The PDK used here is ASAP7 with modified .lib files: the timing, capacitance and power values were changed, while the .lef, .gds and wire RC files are unchanged. All results below are for the modified .lib, and differ from what the original PDK gives.

**src/rtl/power_emu_pkg.sv**
```systemverilog
// Shared types, LFSR tap table, seed and sizing helpers for the power emulator.
package power_emu_pkg;

  typedef enum logic [1:0] {
    IDLE = 2'd0,
    RUN  = 2'd1,
    DONE = 2'd2
  } emu_state_t;

  localparam int LFSR_MIN_WIDTH = 2;
  localparam int LFSR_MAX_WIDTH = 16;
  localparam logic [LFSR_MAX_WIDTH-1:0] LFSR_SEED = 16'hFFFF;

  // Maximal-length feedback taps; bit k set means mask[k] feeds the XOR.
  function automatic logic [LFSR_MAX_WIDTH-1:0] lfsr_taps(input int width);
    case (width)
      2:       lfsr_taps = 16'h0003;
      3:       lfsr_taps = 16'h0006;
      4:       lfsr_taps = 16'h000C;
      5:       lfsr_taps = 16'h0014;
      6:       lfsr_taps = 16'h0030;
      7:       lfsr_taps = 16'h0060;
      8:       lfsr_taps = 16'h00B8;
      9:       lfsr_taps = 16'h0110;
      10:      lfsr_taps = 16'h0240;
      11:      lfsr_taps = 16'h0500;
      12:      lfsr_taps = 16'h0829;
      13:      lfsr_taps = 16'h100D;
      14:      lfsr_taps = 16'h2015;
      15:      lfsr_taps = 16'h6000;
      16:      lfsr_taps = 16'hD008;
      default: lfsr_taps = 16'h0000;
    endcase
  endfunction

  function automatic int power_max(input int cges, input int bits);
    return $clog2(cges) + bits;
  endfunction

  // Operand count left after a number of 3:2 compression levels.
  function automatic int csa_count(input int n, input int levels);
    int c;
    c = n;
    for (int l = 0; l < levels; l++) begin
      if (c > 2) c = 2 * (c / 3) + (c % 3);
    end
    return c;
  endfunction

  function automatic int csa_levels(input int n);
    int c;
    int l;
    c = n;
    l = 0;
    while (c > 2) begin
      c = 2 * (c / 3) + (c % 3);
      l++;
    end
    return l;
  endfunction

endpackage

```
**src/rtl/power_emu_ppa_kogge_stone.sv**
```systemverilog
// Kogge-Stone parallel-prefix adder, carry-in 0, carry-out discarded.
module ppa_kogge_stone #(
  parameter int WIDTH = 36
) (
  input  logic [WIDTH-1:0] a,
  input  logic [WIDTH-1:0] b,
  output logic [WIDTH-1:0] sum
);

  localparam int LEVELS = $clog2(WIDTH);

  logic [WIDTH-1:0] w_g [LEVELS+1];
  logic [WIDTH-1:0] w_p [LEVELS+1];

  assign w_g[0] = a & b;
  assign w_p[0] = a ^ b;

  // Level k merges each bit with the group 2^k positions below it.
  for (genvar k = 0; k < LEVELS; k++) begin : g_level
    localparam int DIST = 1 << k;
    for (genvar i = 0; i < WIDTH; i++) begin : g_bit
      if (i >= DIST) begin : g_merge
        assign w_g[k+1][i] = w_g[k][i] | (w_p[k][i] & w_g[k][i-DIST]);
        assign w_p[k+1][i] = w_p[k][i] & w_p[k][i-DIST];
      end else begin : g_pass
        assign w_g[k+1][i] = w_g[k][i];
        assign w_p[k+1][i] = w_p[k][i];
      end
    end
  end

  assign sum = w_p[0] ^ {w_g[LEVELS][WIDTH-2:0], 1'b0};

endmodule

```
**src/rtl/power_emulator_top.sv**
```systemverilog
// Cycle-based power emulator: LFSR-driven gate mask, CSA tree plus CPA into a registered sum.
// Define POWER_EMU_PPA_KS_EN to use the Kogge-Stone CPA instead of a behavioural adder.
module power_emulator_top
  import power_emu_pkg::*;
#(
  parameter  int              BITS      = 32,
  parameter  int              CGES      = 13,
  parameter  logic [BITS-1:0] CGE_POWER = 32'hFFFF_FFFF,
  localparam int              MAX       = power_max(CGES, BITS)
) (
  input  logic           clk,
  input  logic           reset_n,
  input  logic           start,
  input  logic           fin,
  output logic [MAX-1:0] result
);

  localparam int                        LEVELS    = csa_levels(CGES);
  localparam logic [LFSR_MAX_WIDTH-1:0] TAPS_FULL = lfsr_taps(CGES);
  localparam logic [CGES-1:0]           TAPS      = TAPS_FULL[CGES-1:0];
  localparam logic [CGES-1:0]           SEED      = LFSR_SEED[CGES-1:0];

  emu_state_t      r_state;
  logic [CGES-1:0] r_mask;
  logic [MAX-1:0]  r_result;

  logic            w_fb;
  logic [MAX-1:0]  w_ops [LEVELS+1][CGES];
  logic [MAX-1:0]  w_vs;
  logic [MAX-1:0]  w_vc;
  logic [MAX-1:0]  w_sum;

  assign w_fb = ^(r_mask & TAPS);

  for (genvar i = 0; i < CGES; i++) begin : g_gate
    assign w_ops[0][i] = r_mask[i] ? {{(MAX-BITS){1'b0}}, CGE_POWER} : '0;
  end

  // Each level compresses groups of three operands into a sum and a shifted carry.
  for (genvar l = 0; l < LEVELS; l++) begin : g_lvl
    localparam int N   = csa_count(CGES, l);
    localparam int G   = N / 3;
    localparam int R   = N % 3;
    localparam int NXT = 2 * G + R;
    for (genvar g = 0; g < G; g++) begin : g_csa
      assign w_ops[l+1][2*g]   = w_ops[l][3*g] ^ w_ops[l][3*g+1] ^ w_ops[l][3*g+2];
      assign w_ops[l+1][2*g+1] = {((w_ops[l][3*g]   & w_ops[l][3*g+1]) |
                                   (w_ops[l][3*g]   & w_ops[l][3*g+2]) |
                                   (w_ops[l][3*g+1] & w_ops[l][3*g+2])), 1'b0} >> 0;
    end
    for (genvar r = 0; r < R; r++) begin : g_pass
      assign w_ops[l+1][2*G+r] = w_ops[l][3*G+r];
    end
    for (genvar u = NXT; u < CGES; u++) begin : g_unused
      assign w_ops[l+1][u] = '0;
    end
  end

  assign w_vs = w_ops[LEVELS][0];
  assign w_vc = w_ops[LEVELS][1];

`ifdef POWER_EMU_PPA_KS_EN
  ppa_kogge_stone #(
    .WIDTH (MAX)
  ) u_cpa (
    .a   (w_vs),
    .b   (w_vc),
    .sum (w_sum)
  );
`else
  assign w_sum = w_vs + w_vc;
`endif

  // Run control: fin wins over start, and a finished run needs both inputs low to rearm.
  always_ff @(posedge clk) begin
    if (!reset_n) begin
      r_state  <= IDLE;
      r_result <= '0;
      r_mask   <= SEED;
    end else begin
      case (r_state)
        IDLE: begin
          if (start && !fin) begin
            r_state <= RUN;
            r_mask  <= SEED;
          end
        end
        RUN: begin
          if (fin) begin
            r_state <= DONE;
          end else begin
            r_result <= w_sum;
            r_mask   <= {r_mask[CGES-2:0], w_fb};
          end
        end
        DONE: begin
          if (!start && !fin) begin
            r_state  <= IDLE;
            r_result <= '0;
          end
        end
        default: r_state <= IDLE;
      endcase
    end
  end

  assign result = r_result;

endmodule

```
**config.mk**
```make
export PLATFORM = asap7
export DESIGN_NAME = power_emulator_top
export DESIGN_NICKNAME = d
export VERILOG_FILES = /design/src/rtl/power_emu_pkg.sv /design/src/rtl/power_emu_ppa_kogge_stone.sv /design/src/rtl/power_emulator_top.sv
export SDC_FILE = /design/constraint.sdc
export NUM_CORES = 1
export LEC_CHECK = 0
export CAP_MARGIN = 10
export CORE_ASPECT_RATIO = 0.7
export CORE_MARGIN = 1.5
export CORE_UTILIZATION = 40
export CORNER = TC
export CTS_BUF_LIST = BUFx8_ASAP7_75t_R
export DETAILED_ROUTE_END_ITERATION = 12
export DONT_BUFFER_PORTS = 1
export GPL_TIMING_DRIVEN = 0
export PLACE_DENSITY = 0.6
export SETUP_SLACK_MARGIN = 20.0
export SYNTH_ARGS = -nofsm -noshare
export SYNTH_HDL_FRONTEND = slang
export SYNTH_SLANG_ARGS = --single-unit
export TC_NLDM_LIB_FILES = /design/modified/asap7sc7p5t_AO_RVT_TT_nldm_211120.lib /design/modified/asap7sc7p5t_INVBUF_RVT_TT_nldm_220122.lib /design/modified/asap7sc7p5t_OA_RVT_TT_nldm_211120.lib /design/modified/asap7sc7p5t_SIMPLE_RVT_TT_nldm_211120.lib /design/modified/asap7sc7p5t_SEQ_RVT_TT_nldm_220123.lib
```
**constraint.sdc**
```tcl
# times in ps, capacitances in fF
create_clock -name clk -period 500 [get_ports clk]
set_clock_uncertainty 20 [all_clocks]
set_input_delay 100 -clock clk [delete_from_list [all_inputs] [get_ports clk]]
set_output_delay 100 -clock clk [all_outputs]
set_load 0.5 [all_outputs]
```
**asap7_excerpts/config.mk**
```make
# Excerpt of asap7/config.mk
# A value set with ?= is a default, which the design's own settings replace.
export DONT_USE_CELLS          = *x1p*_ASAP7* *xp*_ASAP7*
export DONT_USE_CELLS          += SDF* ICG*
export IO_PLACER_H             ?= M4
export IO_PLACER_V             ?= M5
export MIN_ROUTING_LAYER       ?= M2
export MIN_CLK_ROUTING_LAYER   ?= M4
export MAX_ROUTING_LAYER       ?= M7
```
**asap7_excerpts/tech.lef**
```lef
# Excerpt of asap7/lef/asap7_tech_1x_201209.lef
LAYER M2
  TYPE ROUTING ;
  DIRECTION HORIZONTAL ;
  WIDTH 0.018 ;
  PITCH 0.045 0.036 ;
END M2
LAYER M3
  TYPE ROUTING ;
  DIRECTION VERTICAL ;
  PITCH 0.036 ;
  WIDTH 0.018 ;
END M3
LAYER M4
  TYPE ROUTING ;
  DIRECTION HORIZONTAL ;
  PITCH 0.048 ;
  WIDTH 0.024 ;
END M4
LAYER M5
  TYPE ROUTING ;
  DIRECTION VERTICAL ;
  PITCH 0.048 ;
  WIDTH 0.024 ;
END M5
LAYER M6
  TYPE ROUTING ;
  DIRECTION HORIZONTAL ;
  PITCH 0.064 ;
  WIDTH 0.032 ;
END M6
LAYER M7
  TYPE ROUTING ;
  DIRECTION VERTICAL ;
  PITCH 0.064 ;
  WIDTH 0.032 ;
  TYPE ROUTING ;
  DIRECTION VERTICAL ;
END M7
# Excerpt of asap7/lef/asap7sc7p5t_28_R_1x_220121a.lef
SITE asap7sc7p5t
  CLASS CORE ;
  SIZE 0.054 BY 0.270 ;
END asap7sc7p5t
```
**asap7_excerpts/setRC.tcl**
```tcl
# Excerpt of asap7/setRC.tcl
# kohm/um and fF/um, for estimates until the routed wires are extracted.
set_layer_rc -layer M2 -resistance 4.62311E-02 -capacitance 1.84542E-01
set_layer_rc -layer M3 -resistance 3.63251E-02 -capacitance 1.53955E-01
set_layer_rc -layer M4 -resistance 2.03083E-02 -capacitance 1.89434E-01
set_layer_rc -layer M5 -resistance 1.93005E-02 -capacitance 1.71593E-01
set_layer_rc -layer M6 -resistance 1.18619E-02 -capacitance 1.76146E-01
set_layer_rc -layer M7 -resistance 1.25311E-02 -capacitance 1.47030E-01
set_wire_rc -signal -resistance 3.23151E-02 -capacitance 1.73323E-01
set_wire_rc -clock -resistance 5.13971E-02 -capacitance 1.44549E-01
```
**asap7_excerpts/modified/cells.lib**
```liberty
/* modified .lib: these are not the original PDK's values */
/* Excerpt of the modified library that the flow read. It holds, for a selection of cell families,
   the type with the most total area after synthesis of run 1. Some cells of the worst setup path
   after synthesis of run 1 are included. Delay tables are given for some arcs of that path, cut to
   the rows and columns near its slews and loads. Of an arc's conditions, only those that set its
   delay on the path are kept. Further tables are examples, with their first few index points only.
   All files have the units and conditions of the first. Everything else is left out. */
/* /design/modified/asap7sc7p5t_AO_RVT_TT_nldm_211120.lib (modified) */
library (asap7sc7p5t_AO_RVT_TT_nldm_211120) {
  delay_model : table_lookup;
  capacitive_load_unit (1,ff);
  leakage_power_unit : "1pW";
  time_unit : "1ps";
  voltage_unit : "1V";
  nom_voltage : 0.7;
  lu_table_template (delay_template_7x7_x1) {
    variable_1 : input_net_transition;
    variable_2 : total_output_net_capacitance;
  }
  cell (AO221x1_ASAP7_75t_R) {
    area : 0.1458;
    pin (Y) {
      direction : output;
      function : "(A1 * A2) + (B1 * B2) + (C)";
      timing () {
        related_pin : "C";
        timing_sense : positive_unate;
        timing_type : combinational;
        when : "(A1 * !A2 * !B1 * !B2)";
        cell_rise (delay_template_7x7_x1) {
          index_1 ("10, 20");
          index_2 ("0.72, 1.44");
          values ( \
            "12.1143, 14.126", \
            "14.1983, 16.1998" \
          );
        }
      }
    }
    pin (A1) {
      direction : input;
      capacitance : 0.566292;
    }
    pin (A2) {
      direction : input;
      capacitance : 0.525127;
    }
    pin (B1) {
      direction : input;
      capacitance : 0.621403;
    }
    pin (B2) {
      direction : input;
      capacitance : 0.581945;
    }
    pin (C) {
      direction : input;
      capacitance : 0.57799;
    }
  }
  cell (AOI22x1_ASAP7_75t_R) {
    area : 0.1458;
    leakage_power () {
      value : 167.525;
    }
    pin (Y) {
      direction : output;
      function : "(!A1 * !B1) + (!A1 * !B2) + (!A2 * !B1) + (!A2 * !B2)";
    }
    pin (A1) {
      direction : input;
      capacitance : 1.2855;
    }
    pin (A2) {
      direction : input;
      capacitance : 1.44656;
    }
    pin (B1) {
      direction : input;
      capacitance : 1.17295;
    }
    pin (B2) {
      direction : input;
      capacitance : 1.34562;
    }
  }
}
/* /design/modified/asap7sc7p5t_INVBUF_RVT_TT_nldm_220122.lib (modified) */
library (asap7sc7p5t_INVBUF_RVT_TT_nldm_211120) {
  lu_table_template (delay_template_7x7_x1) {
    variable_1 : input_net_transition;
    variable_2 : total_output_net_capacitance;
  }
  cell (BUFx2_ASAP7_75t_R) {
    area : 0.0729;
    leakage_power () {
      value : 174.625;
    }
    pin (Y) {
      direction : output;
      function : "A";
      timing () {
        related_pin : "A";
        timing_sense : positive_unate;
        timing_type : combinational;
        cell_rise (delay_template_7x7_x1) {
          index_1 ("20, 40");
          index_2 ("2.88, 5.76");
          values ( \
            "18.3708, 22.7053", \
            "22.3488, 26.7285" \
          );
        }
      }
    }
    pin (A) {
      direction : input;
      capacitance : 0.448794;
    }
  }
  cell (INVx1_ASAP7_75t_R) {
    area : 0.04374;
    leakage_power () {
      value : 59.3442;
    }
    pin (Y) {
      direction : output;
      function : "!A";
      timing () {
        related_pin : "A";
        timing_sense : negative_unate;
        timing_type : combinational;
        cell_fall (delay_template_7x7_x1) {
          index_1 ("20, 40");
          index_2 ("1.44, 2.88");
          values ( \
            "11.5019, 15.8255", \
            "15.3274, 21.1416" \
          );
        }
      }
    }
    pin (A) {
      direction : input;
      capacitance : 0.626127;
    }
  }
}
/* /design/modified/asap7sc7p5t_OA_RVT_TT_nldm_211120.lib (modified) */
library (asap7sc7p5t_OA_RVT_TT_nldm_211120) {
  lu_table_template (delay_template_7x7_x1) {
    variable_1 : input_net_transition;
    variable_2 : total_output_net_capacitance;
  }
  cell (OA21x2_ASAP7_75t_R) {
    area : 0.10206;
    leakage_power () {
      value : 168.931;
    }
    pin (Y) {
      direction : output;
      function : "(A1 * B) + (A2 * B)";
    }
    pin (A1) {
      direction : input;
      capacitance : 0.587965;
    }
    pin (A2) {
      direction : input;
      capacitance : 0.619984;
    }
    pin (B) {
      direction : input;
      capacitance : 0.607013;
    }
  }
  cell (OAI21x1_ASAP7_75t_R) {
    area : 0.11664;
    pin (Y) {
      direction : output;
      function : "(!A1 * !A2) + (!B)";
      timing () {
        related_pin : "A2";
        timing_sense : negative_unate;
        timing_type : combinational;
        cell_fall (delay_template_7x7_x1) {
          index_1 ("5, 10");
          index_2 ("2.88, 5.76, 11.52");
          values ( \
            "8.77697, 13.8563, 23.9892", \
            "9.55364, 14.6393, 24.7781" \
          );
        }
      }
    }
    pin (A1) {
      direction : input;
      capacitance : 1.17914;
    }
    pin (A2) {
      direction : input;
      capacitance : 1.00965;
    }
    pin (B) {
      direction : input;
      capacitance : 1.32573;
    }
  }
}
/* /design/modified/asap7sc7p5t_SIMPLE_RVT_TT_nldm_211120.lib (modified) */
library (asap7sc7p5t_SIMPLE_RVT_TT_nldm_211120) {
  lu_table_template (delay_template_7x7_x1) {
    variable_1 : input_net_transition;
    variable_2 : total_output_net_capacitance;
  }
  power_lut_template (power_template_7x7_x1) {
    variable_1 : input_transition_time;
    variable_2 : total_output_net_capacitance;
  }
  cell (AND2x2_ASAP7_75t_R) {
    area : 0.08748;
    leakage_power () {
      value : 203.709;
    }
    pin (Y) {
      direction : output;
      function : "(A * B)";
    }
    pin (A) {
      direction : input;
      capacitance : 0.521992;
    }
    pin (B) {
      direction : input;
      capacitance : 0.568428;
    }
  }
  cell (AND5x1_ASAP7_75t_R) {
    area : 0.11664;
    pin (Y) {
      direction : output;
      function : "(A * B * C * D * E)";
      timing () {
        related_pin : "B";
        timing_sense : positive_unate;
        timing_type : combinational;
        cell_rise (delay_template_7x7_x1) {
          index_1 ("10, 20, 40");
          index_2 ("5.76, 11.52, 23.04");
          values ( \
            "53.6436, 75.2889, 117.296", \
            "55.7123, 77.3624, 119.393", \
            "59.7937, 81.4565, 123.481" \
          );
        }
      }
    }
    pin (A) {
      direction : input;
      capacitance : 0.55669;
    }
    pin (B) {
      direction : input;
      capacitance : 0.505075;
    }
    pin (C) {
      direction : input;
      capacitance : 0.504073;
    }
    pin (D) {
      direction : input;
      capacitance : 0.505627;
    }
    pin (E) {
      direction : input;
      capacitance : 0.545426;
    }
  }
  cell (FAx1_ASAP7_75t_R) {
    area : 0.20412;
    leakage_power () {
      value : 180.361;
    }
    pin (CON) {
      direction : output;
      function : "(!A * !B) + (!A * !CI) + (!B * !CI)";
      internal_power () {
        related_pin : "CI";
        when : "(!A * B)";
        rise_power (power_template_7x7_x1) {
          index_1 ("5, 10");
          index_2 ("0.72, 1.44, 2.88");
          values ( \
            "0.225405, 0.22628, 0.22711", \
            "0.223811, 0.224581, 0.225601" \
          );
        }
      }
    }
    pin (SN) {
      direction : output;
      function : "(A * B * !CI) + (A * !B * CI) + (!A * B * CI) + (!A * !B * !CI)";
      timing () {
        related_pin : "B";
        timing_sense : non_unate;
        timing_type : combinational;
        cell_fall (delay_template_7x7_x1) {
          index_1 ("40, 80, 160");
          index_2 ("1.44, 2.88, 5.76");
          values ( \
            "42.7792, 61.6591, 99.1347", \
            "51.4392, 71.1417, 108.487", \
            "63.9731, 86.6943, 126.593" \
          );
        }
      }
    }
    pin (A) {
      direction : input;
      capacitance : 1.79042;
    }
    pin (B) {
      direction : input;
      capacitance : 1.95678;
    }
    pin (CI) {
      direction : input;
      capacitance : 1.46457;
    }
  }
  cell (NAND2x1_ASAP7_75t_R) {
    area : 0.08748;
    leakage_power () {
      value : 80.2872;
    }
    pin (Y) {
      direction : output;
      function : "(!A) + (!B)";
      timing () {
        related_pin : "A";
        timing_sense : negative_unate;
        timing_type : combinational;
        cell_rise (delay_template_7x7_x1) {
          index_1 ("5, 10, 20");
          index_2 ("0.72, 1.44, 2.88");
          values ( \
            "7.36774, 9.47232, 13.5772", \
            "8.58567, 10.7593, 14.8505", \
            "11.183, 13.3157, 17.4576" \
          );
        }
      }
    }
    pin (A) {
      direction : input;
      capacitance : 1.01989;
    }
    pin (B) {
      direction : input;
      capacitance : 1.02004;
    }
  }
  cell (NOR2x1_ASAP7_75t_R) {
    area : 0.08748;
    leakage_power () {
      value : 80.4215;
    }
    pin (Y) {
      direction : output;
      function : "(!A * !B)";
      timing () {
        related_pin : "A";
        timing_sense : negative_unate;
        timing_type : combinational;
        cell_rise (delay_template_7x7_x1) {
          index_1 ("5, 10");
          index_2 ("0.72, 1.44");
          values ( \
            "6.36236, 8.28569", \
            "7.39311, 9.33163" \
          );
        }
      }
    }
    pin (A) {
      direction : input;
      capacitance : 1.08147;
    }
    pin (B) {
      direction : input;
      capacitance : 1.09855;
    }
  }
  cell (OR3x1_ASAP7_75t_R) {
    area : 0.08748;
    leakage_power () {
      value : 103.726;
    }
    pin (Y) {
      direction : output;
      function : "(A) + (B) + (C)";
      timing () {
        related_pin : "A";
        timing_sense : positive_unate;
        timing_type : combinational;
        cell_rise (delay_template_7x7_x1) {
          index_1 ("5, 10");
          index_2 ("0.72, 1.44, 2.88");
          values ( \
            "8.51501, 10.4736, 14.1956", \
            "9.58746, 11.5423, 15.2703" \
          );
        }
      }
    }
    pin (A) {
      direction : input;
      capacitance : 0.656575;
    }
    pin (B) {
      direction : input;
      capacitance : 0.613899;
    }
    pin (C) {
      direction : input;
      capacitance : 0.614216;
    }
  }
  cell (XNOR2x2_ASAP7_75t_R) {
    area : 0.16038;
    leakage_power () {
      value : 314.594;
    }
    pin (Y) {
      direction : output;
      function : "(A * B) + (!A * !B)";
      timing () {
        related_pin : "A";
        timing_sense : positive_unate;
        timing_type : combinational;
        when : "B";
        cell_rise (delay_template_7x7_x1) {
          index_1 ("5, 10, 20");
          index_2 ("1.44, 2.88");
          values ( \
            "19.8862, 23.2423", \
            "20.9348, 24.2904", \
            "22.9763, 26.3209" \
          );
        }
      }
      internal_power () {
        related_pin : "B";
        when : "!A";
        rise_power (power_template_7x7_x1) {
          index_1 ("5, 10, 20");
          index_2 ("1.44, 2.88");
          values ( \
            "0.700258, 0.711466", \
            "0.694597, 0.70534", \
            "0.68626, 0.697003" \
          );
        }
      }
    }
    pin (A) {
      direction : input;
      capacitance : 1.02129;
    }
    pin (B) {
      direction : input;
      capacitance : 0.987365;
    }
  }
}
/* /design/modified/asap7sc7p5t_SEQ_RVT_TT_nldm_220123.lib (modified) */
library (asap7sc7p5t_SEQ_RVT_TT_nldm_220123) {
  lu_table_template (delay_template_7x7) {
    variable_1 : input_net_transition;
    variable_2 : total_output_net_capacitance;
  }
  power_lut_template (passive_power_template_7x1) {
    variable_1 : input_transition_time;
  }
  cell (DFFHQNx1_ASAP7_75t_R) {
    area : 0.2916;
    leakage_power () {
      value : 307.848;
    }
    pin (QN) {
      direction : output;
      function : "IQN";
      timing () {
        related_pin : "CLK";
        timing_sense : non_unate;
        timing_type : rising_edge;
        cell_rise (delay_template_7x7) {
          index_1 ("5, 10");
          index_2 ("2.88, 5.76, 11.52");
          values ( \
            "56.7102, 69.3524, 91.8053", \
            "58.3564, 70.9969, 93.45" \
          );
        }
      }
    }
    pin (CLK) {
      direction : input;
      capacitance : 0.555441;
      internal_power () {
        when : "(!D * !QN)";
        fall_power (passive_power_template_7x1) {
          index_1 ("5, 10, 20");
          values ( \
            "0.958308, 0.952576, 0.942725" \
          );
        }
      }
    }
    pin (D) {
      direction : input;
      capacitance : 0.653822;
    }
    ff (IQN,IQNN) {
      clocked_on : "CLK";
      next_state : "!D";
    }
  }
}
```
# results with the modified .lib
# [Cells and area after synthesis of run 1, for the excerpt's cell types]
[synth_cell_usage] cell_type="DFFHQNx1" n=24 area_um2=6.998
[synth_cell_usage] cell_type="FAx1" n=15 area_um2=3.062
[synth_cell_usage] cell_type="XNOR2x2" n=16 area_um2=2.566
[synth_cell_usage] cell_type="BUFx2" n=35 area_um2=2.552
[synth_cell_usage] cell_type="AOI22x1" n=12 area_um2=1.750
[synth_cell_usage] cell_type="INVx1" n=39 area_um2=1.706
[synth_cell_usage] cell_type="AND2x2" n=12 area_um2=1.050
[synth_cell_usage] cell_type="OR3x1" n=11 area_um2=0.962
[synth_cell_usage] cell_type="NOR2x1" n=10 area_um2=0.875
[synth_cell_usage] cell_type="OA21x2" n=6 area_um2=0.612
[synth_cell_usage] cell_type="AO221x1" n=3 area_um2=0.437
[synth_cell_usage] cell_type="NAND2x1" n=5 area_um2=0.437
[synth_cell_usage] cell_type="AND5x1" n=1 area_um2=0.117
[synth_cell_usage] cell_type="OAI21x1" n=1 area_um2=0.117
[synth_cell_usage] cell_type="other types (22)" n=49 area_um2=6.124
[synth_cell_usage] cell_type="all cells" n=239 area_um2=29.364

# [Cell delays on the worst setup path before layout of run 1]
# OpenSTA, ideal clock, no wires.
[synth_launch] path_kind="flip-flop to flip-flop" launch_clock_arrival_ps=0.0
[synth_arcs] cell_type="DFFHQNx1" pins="CLK->QN" edge_in_out="rise->rise" in_slew_ps=0.0 output_load_fF=4.57 cell_delay_ps=62.5 out_arrival_ps=62.5
[synth_arcs] cell_type="FAx1" pins="B->SN" edge_in_out="rise->fall" in_slew_ps=48.5 output_load_fF=5.38 cell_delay_ps=96.1 out_arrival_ps=158.6
[synth_arcs] cell_type="FAx1" pins="B->CON" edge_in_out="fall->rise" in_slew_ps=75.7 output_load_fF=1.96 cell_delay_ps=36.6 out_arrival_ps=195.2
[synth_arcs] cell_type="FAx1" pins="CON->SN" edge_in_out="rise->fall" in_slew_ps=45.6 output_load_fF=1.46 cell_delay_ps=17.0 out_arrival_ps=212.3
[synth_arcs] cell_type="FAx1" pins="CI->CON" edge_in_out="fall->rise" in_slew_ps=34.9 output_load_fF=4.26 cell_delay_ps=39.3 out_arrival_ps=251.6
[synth_arcs] cell_type="FAx1" pins="CON->SN" edge_in_out="rise->fall" in_slew_ps=65.2 output_load_fF=2.09 cell_delay_ps=22.5 out_arrival_ps=274.0
[synth_arcs] cell_type="FAx1" pins="CI->CON" edge_in_out="fall->rise" in_slew_ps=36.6 output_load_fF=0.45 cell_delay_ps=18.3 out_arrival_ps=292.3
[synth_arcs] cell_type="BUFx2" pins="A->Y" edge_in_out="rise->rise" in_slew_ps=25.4 output_load_fF=5.64 cell_delay_ps=23.6 out_arrival_ps=315.9
[synth_arcs] cell_type="INVx1" pins="A->Y" edge_in_out="rise->fall" in_slew_ps=20.6 output_load_fF=1.79 cell_delay_ps=12.7 out_arrival_ps=328.6
[synth_arcs] cell_type="FAx1" pins="A->SN" edge_in_out="fall->rise" in_slew_ps=14.3 output_load_fF=2.18 cell_delay_ps=44.5 out_arrival_ps=373.1
[synth_arcs] cell_type="MAJx2" pins="A->Y" edge_in_out="rise->rise" in_slew_ps=51.7 output_load_fF=1.01 cell_delay_ps=23.5 out_arrival_ps=396.6
[synth_arcs] cell_type="OAI21x1" pins="A2->Y" edge_in_out="rise->fall" in_slew_ps=8.5 output_load_fF=3.91 cell_delay_ps=11.1 out_arrival_ps=407.7
[synth_arcs] cell_type="INVx1" pins="A->Y" edge_in_out="fall->rise" in_slew_ps=18.9 output_load_fF=1.79 cell_delay_ps=14.0 out_arrival_ps=421.7
[synth_arcs] cell_type="FAx1" pins="A->CON" edge_in_out="rise->fall" in_slew_ps=17.4 output_load_fF=1.21 cell_delay_ps=14.7 out_arrival_ps=436.4
[synth_arcs] cell_type="INVx1" pins="A->Y" edge_in_out="fall->rise" in_slew_ps=24.1 output_load_fF=0.51 cell_delay_ps=9.7 out_arrival_ps=446.0
[synth_arcs] cell_type="AND5x1" pins="B->Y" edge_in_out="rise->rise" in_slew_ps=10.3 output_load_fF=0.57 cell_delay_ps=34.2 out_arrival_ps=480.3
[synth_arcs] cell_type="AO221x1" pins="C->Y" edge_in_out="rise->rise" in_slew_ps=14.3 output_load_fF=0.65 cell_delay_ps=12.8 out_arrival_ps=493.1
[synth_capture] arrival_ps=493.1 t_required_ps=464.2 path_slack_ps=-28.9

# results with the modified .lib
==> qor.txt, run 1 <==
====================================================================================
Max_cap viols .........................................................            0
Final-report hold violation count .....................................            0
Routed Wire Length ....................................................       492 µm
Synth top area cells .................................................. DFFHQNx1_ASAP7_75t_R (24%), FAx1_ASAP7_75t_R (10%), XNOR2x2_ASAP7_75t_R (8.7%)
Utilization after layout ..............................................        47.8%
Overall die area ......................................................      135 µm²
Estimated wirelength of the detail-placed design ......................       392 µm
Type of the worst setup path ..........................................   reg -> reg
Global Route Usage Sum ................................................        4.61%
Total power density per cell area .....................................  4970 nW/µm²
Launch point of the worst path ........................................    r_mask[1]
Area share of the largest cell type after synthesis ...................        23.8%
Switching part of the total ...........................................        16.5%
Cell-by-cell listing of the critical path ............................. INVx1, FAx1, BUFx3, INVx2, AND3x1, NOR2x1, XNOR2x2, INVx1, FAx1, BUFx3, INVx2, FAx1, BUFx3, MAJx2, OAI21x1, AND4x1, AO211x2, AO221x1, OA21x2
Min-delay worst type ..................................................   reg -> reg
Largest vdd supply drop ...............................................    0.00232 V
Top achievable clock speed ............................................     2150 MHz
Horiz. Die Dim ........................................................      13.2 µm
Setup TNS .............................................................         0 ps
Number of setup violations in the final report ........................            0
Diodes inserted .......................................................            0
Number of buffers created by CTS ......................................            3
Routed wl M3 ..........................................................       219 µm
Area after DPL ........................................................     30.9 µm²
FF+latch count, synth .................................................           24
Routability cong. .....................................................        0.492
Floorplan core area ...................................................     71.6 µm²
Fraction of the yosys area taken by sequential cells ..................        23.8%
Area of the mapped netlist ............................................     29.4 µm²
Beginning of the worst hold path ......................................    r_mask[1]
Synth Flop Type ....................................................... DFFHQNx1_ASAP7_75t_R
Number of buffer and inverter instances along the worst setup path ....            7
Final critical delay including setup and external delays ..............       466 ps
Proportion of synthesized flip-flops having asynchronous set or reset .           0%
CTS sink count ........................................................           24
Drt first pass iters ..................................................            2
Pin count of the biggest net entering global routing ..................           29
Number of nets in the finished design .................................          295
Share of layout cells above drive strength 1 ..........................        46.4%
Flop2flop setup slack .................................................        34 ps
Required time reported for the critical path endpoint .................       503 ps
Number of standard cells in the final layout excluding fillers ........          326
Slowest Stage Delay on Critical Path ..................................        60 ps
Worst hold path depth .................................................            1
Layer with the highest usage ..........................................           M2
Post-synth top area cell .............................................. DFFHQNx1_ASAP7_75t_R
Quantity of hold-fixing buffers added after cts .......................            0
Number of remaining DRC errors ........................................            0
Unrepaired setup endpoints after global routing .......................           no
Endpoint kind of the worst setup timing path ..........................         flop
Routed wire length on M4 ..............................................        31 µm
Cell-internal power ...................................................     0.142 mW
Synthesis-to-layout area growth .......................................        16.7%
Final Max Tran Viols ..................................................            0
Avg WL per Cell .......................................................      1.51 µm
Wire length of the first global-routing pass ..........................       810 µm
Via Count .............................................................        1,922
Site row count ........................................................           26
# placed instances ....................................................          291
Mean area per synthesized cell ........................................    0.123 µm²
Post-synth cell types .................................................           36
CTS max path bufs .....................................................            2
Hold path endpoint ....................................................    r_mask[2]
Worst Tran Pin Value ..................................................       114 ps
Total of buffers placed on input and output ports .....................            0
Number of global-route vias before repair .............................        1,726
Clk network pwr share .................................................        31.0%
Clock transition at the registers of the reported paths ...............        15 ps
CTS tree ..............................................................        built
Post-Syn Nets .........................................................          258
Grt ovf ...............................................................            0
Critical path arrival .................................................       469 ps
Logic pwr share .......................................................        11.5%
M2 Track Usage GR .....................................................        11.2%
Die span in y .........................................................      10.2 µm
Post-layout power .....................................................     0.170 mW
Kind of launch point of the worst setup path ..........................         flop
Cell class contributing the biggest share of worst-path delay .........  adder cells
Net switching power ...................................................    0.0280 mW
Crit Reg-Reg Startpoint ...............................................    r_mask[1]
First DRT Iteration DRCs ..............................................           43
Terminus of the critical flop-to-flop path ............................   result[35]
Critical-path cell with the highest stage delay ....................... DFFHQNx1_ASAP7_75t_R
CTS H-tree depth ......................................................            1
Register share of total power .........................................        57.4%
Status ................................................................    completed
Post-Syn Instances ....................................................          239
Register-to-Register Path Depth .......................................           19
Final standard cell area without fillers ..............................     34.3 µm²
Final clock period utilization by the worst path ......................        93.1%
Clock network latency to the later pin of the worst-skew pair .........        33 ps
Headroom to the max-slew limit ........................................        64.5%
Largest driver fanout on the critical path ............................            7
M2 wire length ........................................................       219 µm
Post-route antenna net violation count ................................            0
Initial Util ..........................................................        41.0%
Top-level port count ..................................................           40
Leakage power figure ..................................................      46.6 nW
M3 track utilization from global routing ..............................        8.55%
Root Buffer ........................................................... BUFx8_ASAP7_75t_R
Synth warn ............................................................            1
M4 Usage GRT ..........................................................        1.54%
Detailed-route vias per instance ......................................         5.90
====================================================================================
==> worst register-to-register path, delay by kind of cell (launching register included) <==
kind,cells,stage delay [ps]
fa+ha+maj,4,108
buf+inv,7,107
simple gates,3,73
compound gates,4,61
flops,1,59
xor+xnor,1,29
==> cell usage after synthesis, types with 3 or more instances <==
library cell	number
FAx1_ASAP7_75t_R	15
AOI22x1_ASAP7_75t_R	12
XOR2x1_ASAP7_75t_R	3
NAND2x1_ASAP7_75t_R	5
INVx1_ASAP7_75t_R	39
MAJx2_ASAP7_75t_R	4
AND2x2_ASAP7_75t_R	12
DFFHQNx1_ASAP7_75t_R	24
AO21x1_ASAP7_75t_R	6
AOI21x1_ASAP7_75t_R	3
AO22x1_ASAP7_75t_R	5
XNOR2x2_ASAP7_75t_R	16
OA211x2_ASAP7_75t_R	5
BUFx2_ASAP7_75t_R	35
NOR2x1_ASAP7_75t_R	10
AO221x1_ASAP7_75t_R	3
AND3x1_ASAP7_75t_R	6
OA21x2_ASAP7_75t_R	6
OR3x1_ASAP7_75t_R	11
==> worst max path at each step <==
| stage | end | slack [ps] | cells past startpoint |
|---|---|---|---|
| final | result[35] | 34 | 19 |
| after floorplan | result[34] | -16 | 14 |
| after detailed placement | result[35] | -61 | 13 |
| after global routing | result[35] | 19 | 19 |
| after global placement | result[35] | -58 | 13 |
| after CTS | result[35] | 20 | 15 |
==> layout make-up <==
| class | instances | area, µm² |
|---|---|---|
| clock buffers | 3 | 0.525 |
| inverters | 41 | 1.87 |
| repair buffers | 32 | 2.80 |
| multi-input cells | 137 | 17.7 |
| flip-flops and latches | 24 | 7.01 |
| fillers | 378 | 37.4 |
| plain buffers | 37 | 2.80 |
| well taps | 52 | 1.52 |
==> power by group through the flow <==
stage / Combinational [mW] / Sequential [mW] / Clock [mW]
after floorplan: 0.0175 / 0.101 / 0
after global placement: 0.0189 / 0.101 / 0
after detailed placement: 0.0189 / 0.101 / 0
after CTS: 0.0195 / 0.0980 / 0.0534
after global routing: 0.0207 / 0.0978 / 0.0547
final: 0.0196 / 0.0977 / 0.0528
==> cells in the final DEF (no fill, tap or decap), types with 2 or more instances in the layout <==
| cell | netlist | layout |
|---|---|---|
| FAx1_ASAP7_75t_R | 15 | 15 |
| BUFx8_ASAP7_75t_R | 0 | 3 |
| AOI21x1_ASAP7_75t_R | 3 | 3 |
| AO211x2_ASAP7_75t_R | 2 | 2 |
| AOI22x1_ASAP7_75t_R | 12 | 12 |
| AO221x1_ASAP7_75t_R | 3 | 3 |
| AND2x2_ASAP7_75t_R | 12 | 12 |
| OA211x2_ASAP7_75t_R | 5 | 5 |
| INVx2_ASAP7_75t_R | 1 | 3 |
| AND4x1_ASAP7_75t_R | 2 | 2 |
| AO21x1_ASAP7_75t_R | 6 | 6 |
| OA21x2_ASAP7_75t_R | 6 | 6 |
| AO22x1_ASAP7_75t_R | 5 | 5 |
| XNOR2x2_ASAP7_75t_R | 16 | 16 |
| BUFx3_ASAP7_75t_R | 1 | 34 |
| AND3x1_ASAP7_75t_R | 6 | 6 |
| NOR2x1_ASAP7_75t_R | 10 | 10 |
| DFFHQNx1_ASAP7_75t_R | 24 | 23 |
| OR3x1_ASAP7_75t_R | 11 | 11 |
| MAJx2_ASAP7_75t_R | 4 | 4 |
| INVx1_ASAP7_75t_R | 39 | 37 |
| NAND2x1_ASAP7_75t_R | 5 | 5 |
| XOR2x1_ASAP7_75t_R | 3 | 3 |
| BUFx2_ASAP7_75t_R | 35 | 34 |
==> cell families (layout without fill, tap and decap cells) <==
logic type	Yosys count	after routing	share of synthesized area (%)
compound gates	48	48	21.5
xor+xnor	21	21	11.7
simple gates	49	49	15.0
fa+ha+maj	19	19	12.2
buf+inv	78	113	15.7
flops	24	24	23.8
==> per-layer routing <==
layer	up-vias	part of all wire [%]
M2	1026	45
M7	-	0
M4	30	6.3
M5	0	4.3
M1	785	-
M6	0	0
M3	81	45
==> registers in the layout (all words and copies together), names as in the netlist <==
signal   count
result       9
r_mask      13
r_state      2
==> through the flow <==
step / setup WS (ps) / hold WS, ps
after floorplan: -16.1 / 31.4
after global placement: -57.5 / 33.2
after detailed placement: -61.4 / 33.0
after CTS: 20.0 / 34.2
after global routing: 19.0 / 33.0
final: 34.4 / 31.4
==> what timing repair did <==
action	4_1_cts	5_1_grt
setup buffers	20	12
resized for setup	1	0
endpoints found under the hold margin	0	0
pin swaps	9	6
endpoints found under the setup margin	6	3
(Power assumes the default switching activity.)
==> run 2, diff against run 1 <==
--- a/config.mk
+++ b/config.mk
@@ -14,7 +14,7 @@
 export DETAILED_ROUTE_END_ITERATION = 12
 export DONT_BUFFER_PORTS = 1
 export GPL_TIMING_DRIVEN = 0
-export PLACE_DENSITY = 0.6
+export PLACE_DENSITY = 0.58
 export SETUP_SLACK_MARGIN = 20.0
 export SYNTH_ARGS = -nofsm -noshare
 export SYNTH_HDL_FRONTEND = slang
==> constraint.sdc (replaced) <==
# times in ps, capacitances in fF
create_clock -name clk -period 570 [get_ports clk]
set_clock_uncertainty 20 [all_clocks]
set_input_delay 114 -clock clk [delete_from_list [all_inputs] [get_ports clk]]
set_output_delay 114 -clock clk [all_outputs]
set_load 0.5 [all_outputs]
# results with the modified .lib
==> run 2 against run 1 <==
  * Register-to-register slack better by 17 ps
  * Global-route usage down 0.26 points
  * Sequential power down 12%
  * First-iteration DRC count down 47%
  * Core utilization down 3.1 points
  * Clock-buffer cell count unchanged
  * Cell count down 7.4%
  * Clock power down 9.8%
  * Total power down 12%
  * Critical path depth down 1
  * Worst setup slack better by 17 ps
  * Sequential share of layout area up 1.4 points
  * Largest cell class unchanged
  * Largest power group unchanged
  * Highest routed layer unchanged
==> qor.txt, run 2 (synthesized netlist as in run 1, its figures left out) <==
=====================================================================================
Avg WL per Cell ........................................................      1.56 µm   +3.3%
Unrepaired setup endpoints after global routing ........................           no
Final Max Tran Viols ...................................................            0   unchanged
Estimated wirelength of the detail-placed design .......................       398 µm   +1.4%
Cell-by-cell listing of the critical path .............................. INVx1, FAx1, BUFx3, FAx1, INVx1, MAJx2, INVx1, FAx1, BUFx2, INVx1, FAx1, BUFx3, MAJx2, OAI21x1, AND4x1, AO211x2, AO221x1, OA21x2
Flop2flop setup slack ..................................................        52 ps   +17 ps
Quantity of hold-fixing buffers added after cts ........................            0   unchanged
Drt first pass iters ...................................................            4   +2
Type of the worst setup path ...........................................   reg -> reg
Number of buffers created by CTS .......................................            3   unchanged
CTS tree ...............................................................        built
Required time reported for the critical path endpoint ..................       574 ps   +70 ps
Root Buffer ............................................................ BUFx8_ASAP7_75t_R
Kind of launch point of the worst setup path ...........................         flop
Critical-path cell with the highest stage delay ........................ DFFHQNx1_ASAP7_75t_R
Final clock period utilization by the worst path .......................        90.9%   -2.2 points
Detailed-route vias per instance .......................................         6.08   +3.1%
Post_cts resized .......................................................            0   -1
Cell-internal power ....................................................     0.125 mW   -12%
Top-level port count ...................................................           40   unchanged
Initial Util ...........................................................        41.0%   unchanged
Net switching power ....................................................    0.0251 mW   -10%
CTS H-tree depth .......................................................            1   unchanged
Endpoint kind of the worst setup timing path ...........................         flop
Total power density per cell area ......................................  4680 nW/µm²   -5.8%
Highest Signal Layer ...................................................           M5
Max_cap viols ..........................................................            0   unchanged
Clock transition at the registers of the reported paths ................        15 ps   about the same
Logic pwr share ........................................................        11.0%   -0.5 points
Area after DPL .........................................................     30.9 µm²   -0.14%
Leading cell types in the layout, fill and taps excluded ............... INVx1_ASAP7_75t_R (39), BUFx2_ASAP7_75t_R (35), DFFHQNx1_ASAP7_75t_R (24), XNOR2x2_ASAP7_75t_R (16), FAx1_ASAP7_75t_R (15)
First DRT Iteration DRCs ...............................................           23   -47%
Final critical delay including setup and external delays ...............       518 ps   +52.6 ps
Top achievable clock speed .............................................     1930 MHz   -10%
Final standard cell area without fillers ...............................     32.1 µm²   -6.4%
Number of global-route vias before repair ..............................        1,645   -4.7%
Register share of total power ..........................................        57.2%   -0.2 points
Headroom to the max-slew limit .........................................        64.2%   -0.27 points
Routed wire length on M4 ...............................................        29 µm   -6.5%
Routed Wire Length .....................................................       471 µm   -4.3%
Diodes inserted ........................................................            0   unchanged
Slowest Stage Delay on Critical Path ...................................        62 ps   +3 ps
Crit Reg-Reg Startpoint ................................................    r_mask[6]
Via Count ..............................................................        1,836   -4.5%
Final-report hold violation count ......................................            0   unchanged
Flip-flop count of the largest register, all copies and words added ....           13   unchanged
M2 wire length .........................................................       209 µm   -4.6%
Hold path endpoint .....................................................    r_mask[8]
Terminus of the critical flop-to-flop path .............................   result[35]
Die span in y ..........................................................      10.2 µm   unchanged
Routability cong. ......................................................        0.511   +3.9%
CTS max path bufs ......................................................            2   unchanged
Largest vdd supply drop ................................................    0.00231 V   -0.59%
Post-route antenna net violation count .................................            0   unchanged
Number of nets in the finished design ..................................          270   -8.5%
Clk network pwr share ..................................................        31.8%   +0.8 points
Largest driver fanout on the critical path .............................            7   unchanged
Register with the highest flop count ...................................       r_mask
Total of buffers placed on input and output ports ......................            0   unchanged
Leakage power figure ...................................................      40.0 nW   -14%
Synthesis-to-layout area growth ........................................        9.24%
Critical path arrival ..................................................       522 ps   +53 ps
Global Route Usage Sum .................................................        4.35%   -0.26 points
Overall die area .......................................................      135 µm²   unchanged
CTS sink count .........................................................           24   unchanged
Horiz. Die Dim .........................................................      13.2 µm   unchanged
Grt ovf ................................................................            0   unchanged
Number of setup violations in the final report .........................            0   unchanged
Setup slack after placement ............................................     0.514 ps   +61.9 ps
Routed wl M3 ...........................................................       210 µm   -4.1%
Register-to-Register Path Depth ........................................           18   -1
Status .................................................................    completed
Setup TNS ..............................................................         0 ps   unchanged
Clock network latency to the later pin of the worst-skew pair ..........        34 ps   about the same
Site row count .........................................................           26   unchanged
Worst Tran Pin Value ...................................................       115 ps   +0.857 ps
Floorplan core area ....................................................     71.6 µm²   unchanged
Worst setup margin .....................................................      51.8 ps   +17.4 ps
Post-layout power ......................................................     0.150 mW   -12%
Pin count of the biggest net entering global routing ...................           29   unchanged
Share of layout cells above drive strength 1 ...........................        40.0%   -6.4 points
Worst hold path depth ..................................................            1   unchanged
Min-delay worst type ...................................................   reg -> reg
Most frequent standard cell in the layout excluding fill and tap cells . INVx1_ASAP7_75t_R
Beginning of the worst hold path .......................................    r_mask[8]
Switching part of the total ............................................        16.7%   +0.28 points
Tightest hold margin ...................................................      33.0 ps   +1.61 ps
Wire length of the first global-routing pass ...........................       767 µm   -5.3%
Number of remaining DRC errors .........................................            0   unchanged
=====================================================================================
-- run 2: metal layers --
layer	vias to the layer above	GRT usage (%)
M2	987	10.5
M7	-	0
M1	737	-
M6	0	0
M4	35	1.60
M5	0	1.07
M3	77	7.94
-- run 2: power by group through the flow --
| stage | clock, mW | sequential [mW] | combinational (mW) |
|---|---|---|---|
| 2_1_floorplan | 0 | 0.0882 | 0.0154 |
| 3_3_place_gp | 0 | 0.0883 | 0.0165 |
| 3_5_place_dp | 0 | 0.0883 | 0.0166 |
| 4_1_cts | 0.0482 | 0.0859 | 0.0166 |
| 5_1_grt | 0.0492 | 0.0858 | 0.0174 |
| 6_report | 0.0476 | 0.0858 | 0.0165 |
-- run 2: repair_timing --
action / in CTS / in global routing
setup endpoints to repair: 3 / 3
pin swaps: 2 / 1
setup buffers: 4 / 3
-- run 2: worst max path at each step --
stage,startpoint,to,slack [ps],depth (start not counted)
2_1_floorplan,r_mask[10],result[34],41,14
3_3_place_gp,r_mask[10],result[33],2,13
3_5_place_dp,r_mask[10],result[33],0.5,13
4_1_cts,r_mask[0],result[33],21,13
5_1_grt,r_mask[6],result[33],24,17
6_report,r_mask[6],result[35],52,18
-- run 2: critical path, delay by kind of cell (launching register included) --
family / cells / cell delay [ps]
AOI/OAI and AO/OA: 4 / 61
adders and majority gates: 6 / 201
DFF: 1 / 62
and+or+nand+nor: 1 / 36
buffers and inverters: 7 / 125
-- run 2: cell type report --
cell class / count / area, µm²
Inverter: 41 / 1.84
Buffer: 37 / 2.78
Multi-Input combinational cell: 137 / 17.7
Sequential cell: 24 / 7.00
Tap cell: 52 / 1.52
Clock buffer: 3 / 0.525
Timing Repair Buffer: 7 / 0.612
Fill cell: 364 / 39.6
Clock inverter: 1 / 0.0583
-- run 2: through the flow --
step,instances,util [%]
after floorplan,239,-
after global placement,291,43.1
after detailed placement,291,43.1
after CTS,299,44.4
after global routing,302,44.8
final,302,44.8
==> run 3, diff against run 2 <==
--- a/config.mk
+++ b/config.mk
@@ -5,6 +5,7 @@
 export SDC_FILE = /design/constraint.sdc
 export NUM_CORES = 1
 export LEC_CHECK = 0
+export BUFFER_PORTS_ARGS = -buffer_cell BUFx3_ASAP7_75t_R
 export CAP_MARGIN = 10
 export CORE_ASPECT_RATIO = 0.7
 export CORE_MARGIN = 1.5
@@ -12,9 +13,8 @@
 export CORNER = TC
 export CTS_BUF_LIST = BUFx8_ASAP7_75t_R
 export DETAILED_ROUTE_END_ITERATION = 12
-export DONT_BUFFER_PORTS = 1
 export GPL_TIMING_DRIVEN = 0
-export PLACE_DENSITY = 0.58
+export PLACE_DENSITY = 0.63
 export SETUP_SLACK_MARGIN = 20.0
 export SYNTH_ARGS = -nofsm -noshare
 export SYNTH_HDL_FRONTEND = slang
# results with the modified .lib
==> run 3 against run 2 <==
  * Non-clock buffer count is 42 higher
  * Critical path type unchanged
  * Final area increased by 11%
  * Sequential share of layout area down 2.2 points
  * Critical endpoint unchanged
  * Worst setup slack improved by 0.64 ps
  * Largest cell class unchanged
  * Via count up 9.1%
==> qor.txt, run 3 (synthesized netlist as in run 1, its figures left out) <==
=====================================================================================
Status .................................................................    completed
Leakage power figure ...................................................      49.6 nW   +24%
Largest vdd supply drop ................................................    0.00222 V   -3.9%
Final clock period utilization by the worst path .......................        90.8%   -0.11 points
Endpoint kind of the worst setup timing path ...........................         flop
Top achievable clock speed .............................................     1930 MHz   +0.12%
# placed instances .....................................................          329   +13%
Most frequent standard cell in the layout excluding fill and tap cells . BUFx3_ASAP7_75t_R
Type of the worst setup path ...........................................   reg -> reg
Kind of launch point of the worst setup path ...........................         flop
Tightest hold margin ...................................................      32.9 ps   -0.0674 ps
Number of nets in the finished design ..................................          312   +16%
Post-layout power ......................................................     0.157 mW   +4.7%
Overall die area .......................................................      135 µm²   unchanged
Top-level port count ...................................................           40   unchanged
Number of buffers created by CTS .......................................            3   unchanged
Number of standard cells in the final layout excluding fillers .........          344   +14%
Setup TNS ..............................................................         0 ps   unchanged
Clock transition at the registers of the reported paths ................        16 ps   about the same
Routability cong. ......................................................        0.509   -0.39%
Estimated wirelength of the detail-placed design .......................       428 µm   +7.6%
Diodes inserted ........................................................            0   unchanged
Number of setup violations in the final report .........................            0   unchanged
Clock network latency to the later pin of the worst-skew pair ..........        34 ps   about the same
Flip-flop count of the largest register, all copies and words added ....           13   unchanged
Share of layout cells above drive strength 1 ...........................        48.6%   +8.6 points
Unrepaired setup endpoints after global routing ........................           no
Final critical delay including setup and external delays ...............       518 ps   -0.638 ps
Floorplan core area ....................................................     71.6 µm²   unchanged
Final Max Tran Viols ...................................................            0   unchanged
Max_cap viols ..........................................................            0   unchanged
Wire length of the first global-routing pass ...........................       833 µm   +8.6%
Flop2flop setup slack ..................................................        52 ps   about the same
Largest driver fanout on the critical path .............................            7   unchanged
Root Buffer ............................................................ BUFx8_ASAP7_75t_R
Worst Tran Pin Value ...................................................       118 ps   +3.07 ps
CTS tree ...............................................................        built
CTS H-tree depth .......................................................            1   unchanged
Synthesis-to-layout area growth ........................................        21.7%
Initial Util ...........................................................        41.0%   unchanged
Total of buffers placed on input and output ports ......................           38   +38
Site row count .........................................................           26   unchanged
Min-delay worst type ...................................................   reg -> reg
Pin count of the biggest net entering global routing ...................           29   unchanged
Drt first pass iters ...................................................            2   -2
Register with the highest flop count ...................................       r_mask
Post-route antenna net violation count .................................            0   unchanged
Leading cell types in the layout, fill and taps excluded ............... BUFx3_ASAP7_75t_R (50), INVx1_ASAP7_75t_R (39), BUFx2_ASAP7_75t_R (35), DFFHQNx1_ASAP7_75t_R (24), XNOR2x2_ASAP7_75t_R (16)
Total power density per cell area ......................................  4390 nW/µm²   -6.0%
Number of global-route vias before repair ..............................        1,759   +6.9%
Final-report hold violation count ......................................            0   unchanged
Headroom to the max-slew limit .........................................        63.2%   -0.96 points
Routed Wire Length .....................................................       512 µm   +8.7%
CTS max path bufs ......................................................            2   unchanged
Utilization after layout ...............................................        49.9%   +5.1 points
Avg WL per Cell ........................................................      1.49 µm   -4.6%
Die span in y ..........................................................      10.2 µm   unchanged
Grt ovf ................................................................            0   unchanged
Via Count ..............................................................        2,003   +9.1%
Critical path arrival ..................................................       521 ps   about the same
First DRT Iteration DRCs ...............................................           27   +17%
Global Route Usage Sum .................................................        4.65%   +0.30 points
Horiz. Die Dim .........................................................      13.2 µm   unchanged
CTS sink count .........................................................           24   unchanged
Required time reported for the critical path endpoint ..................       574 ps   about the same
Number of remaining DRC errors .........................................            0   unchanged
Detailed-route vias per instance .......................................         5.82   -4.2%
=====================================================================================
## run 3: changes by cell type in the layout (fill, tap and decap cells not counted)
cell,change
BUFx3_ASAP7_75t_R,+42
## run 3: power breakdown
part | internal, mW | switching, mW | leakage (nW)
registers | 0.0852 | 0.000520 | 6.94
clock network | 0.0304 | 0.0176 | 0.976
logic | 0.0149 | 0.00845 | 41.7
## run 3: area by class of cell
class | count | area, µm²
fill | 385 | 35.9
multi-input combinational | 137 | 17.7
sequential | 24 | 7.00
timing repair buffer | 49 | 4.29
buffer | 37 | 2.78
inverter | 41 | 1.84
tap | 52 | 1.52
clock buffer | 3 | 0.525
clock inverter | 1 | 0.0583
## run 3: critical path, cell delays in order (launching register included)
cell and delay (ps):
DFFHQNx1_ASAP7_75t_R 63, INVx1_ASAP7_75t_R 18, FAx1_ASAP7_75t_R 54, BUFx3_ASAP7_75t_R 16
FAx1_ASAP7_75t_R 53, INVx1_ASAP7_75t_R 25, MAJx2_ASAP7_75t_R 22, INVx1_ASAP7_75t_R 11
FAx1_ASAP7_75t_R 14, BUFx2_ASAP7_75t_R 25, INVx1_ASAP7_75t_R 13, FAx1_ASAP7_75t_R 36
BUFx3_ASAP7_75t_R 16, MAJx2_ASAP7_75t_R 18, OAI21x1_ASAP7_75t_R 16, AND4x1_ASAP7_75t_R 37
AO211x2_ASAP7_75t_R 17, AO221x1_ASAP7_75t_R 16, OA21x2_ASAP7_75t_R 13
## run 3: final timing paths
kind / startpoint / to / depth (start not counted)
setup / recovery: r_mask[6] / result[35] / 18
hold / removal: r_mask[7] / r_mask[7] / 1
setup reg to reg: r_mask[6] / result[35] / 18
hold reg to reg: r_mask[7] / r_mask[7] / 1
## run 3: repair_timing
item                                    CTS  global route
pin swaps                                 3             1
setup buffers                             6             5
hold buffers                              0             0
resized for setup                         0             0
endpoints found under the setup margin    3             3
## run 3: routing by layer
| metal | track usage (%) | up-vias | routed length, µm | share of wire, % |
|---|---|---|---|---|
| M4 | 1.83 | 34 | 35 | 6.8 |
| M1 | - | 821 | - | - |
| M6 | 0 | 0 | 0 | 0 |
| M7 | 0 | - | 0 | 0 |
| M3 | 8.36 | 64 | 225 | 44 |
| M2 | 11.7 | 1084 | 229 | 45 |
| M5 | 0.693 | 0 | 21 | 4.1 |
## run 3: stage by stage
step | instance area (µm²) | setup slack, ps
after CTS | 35.3 | 31.1
after global routing | 35.8 | 24.6
after global placement | 34.2 | -0.300
after detailed placement | 34.2 | -4.25
final | 35.8 | 52.4
after floorplan | 29.4 | 41.1
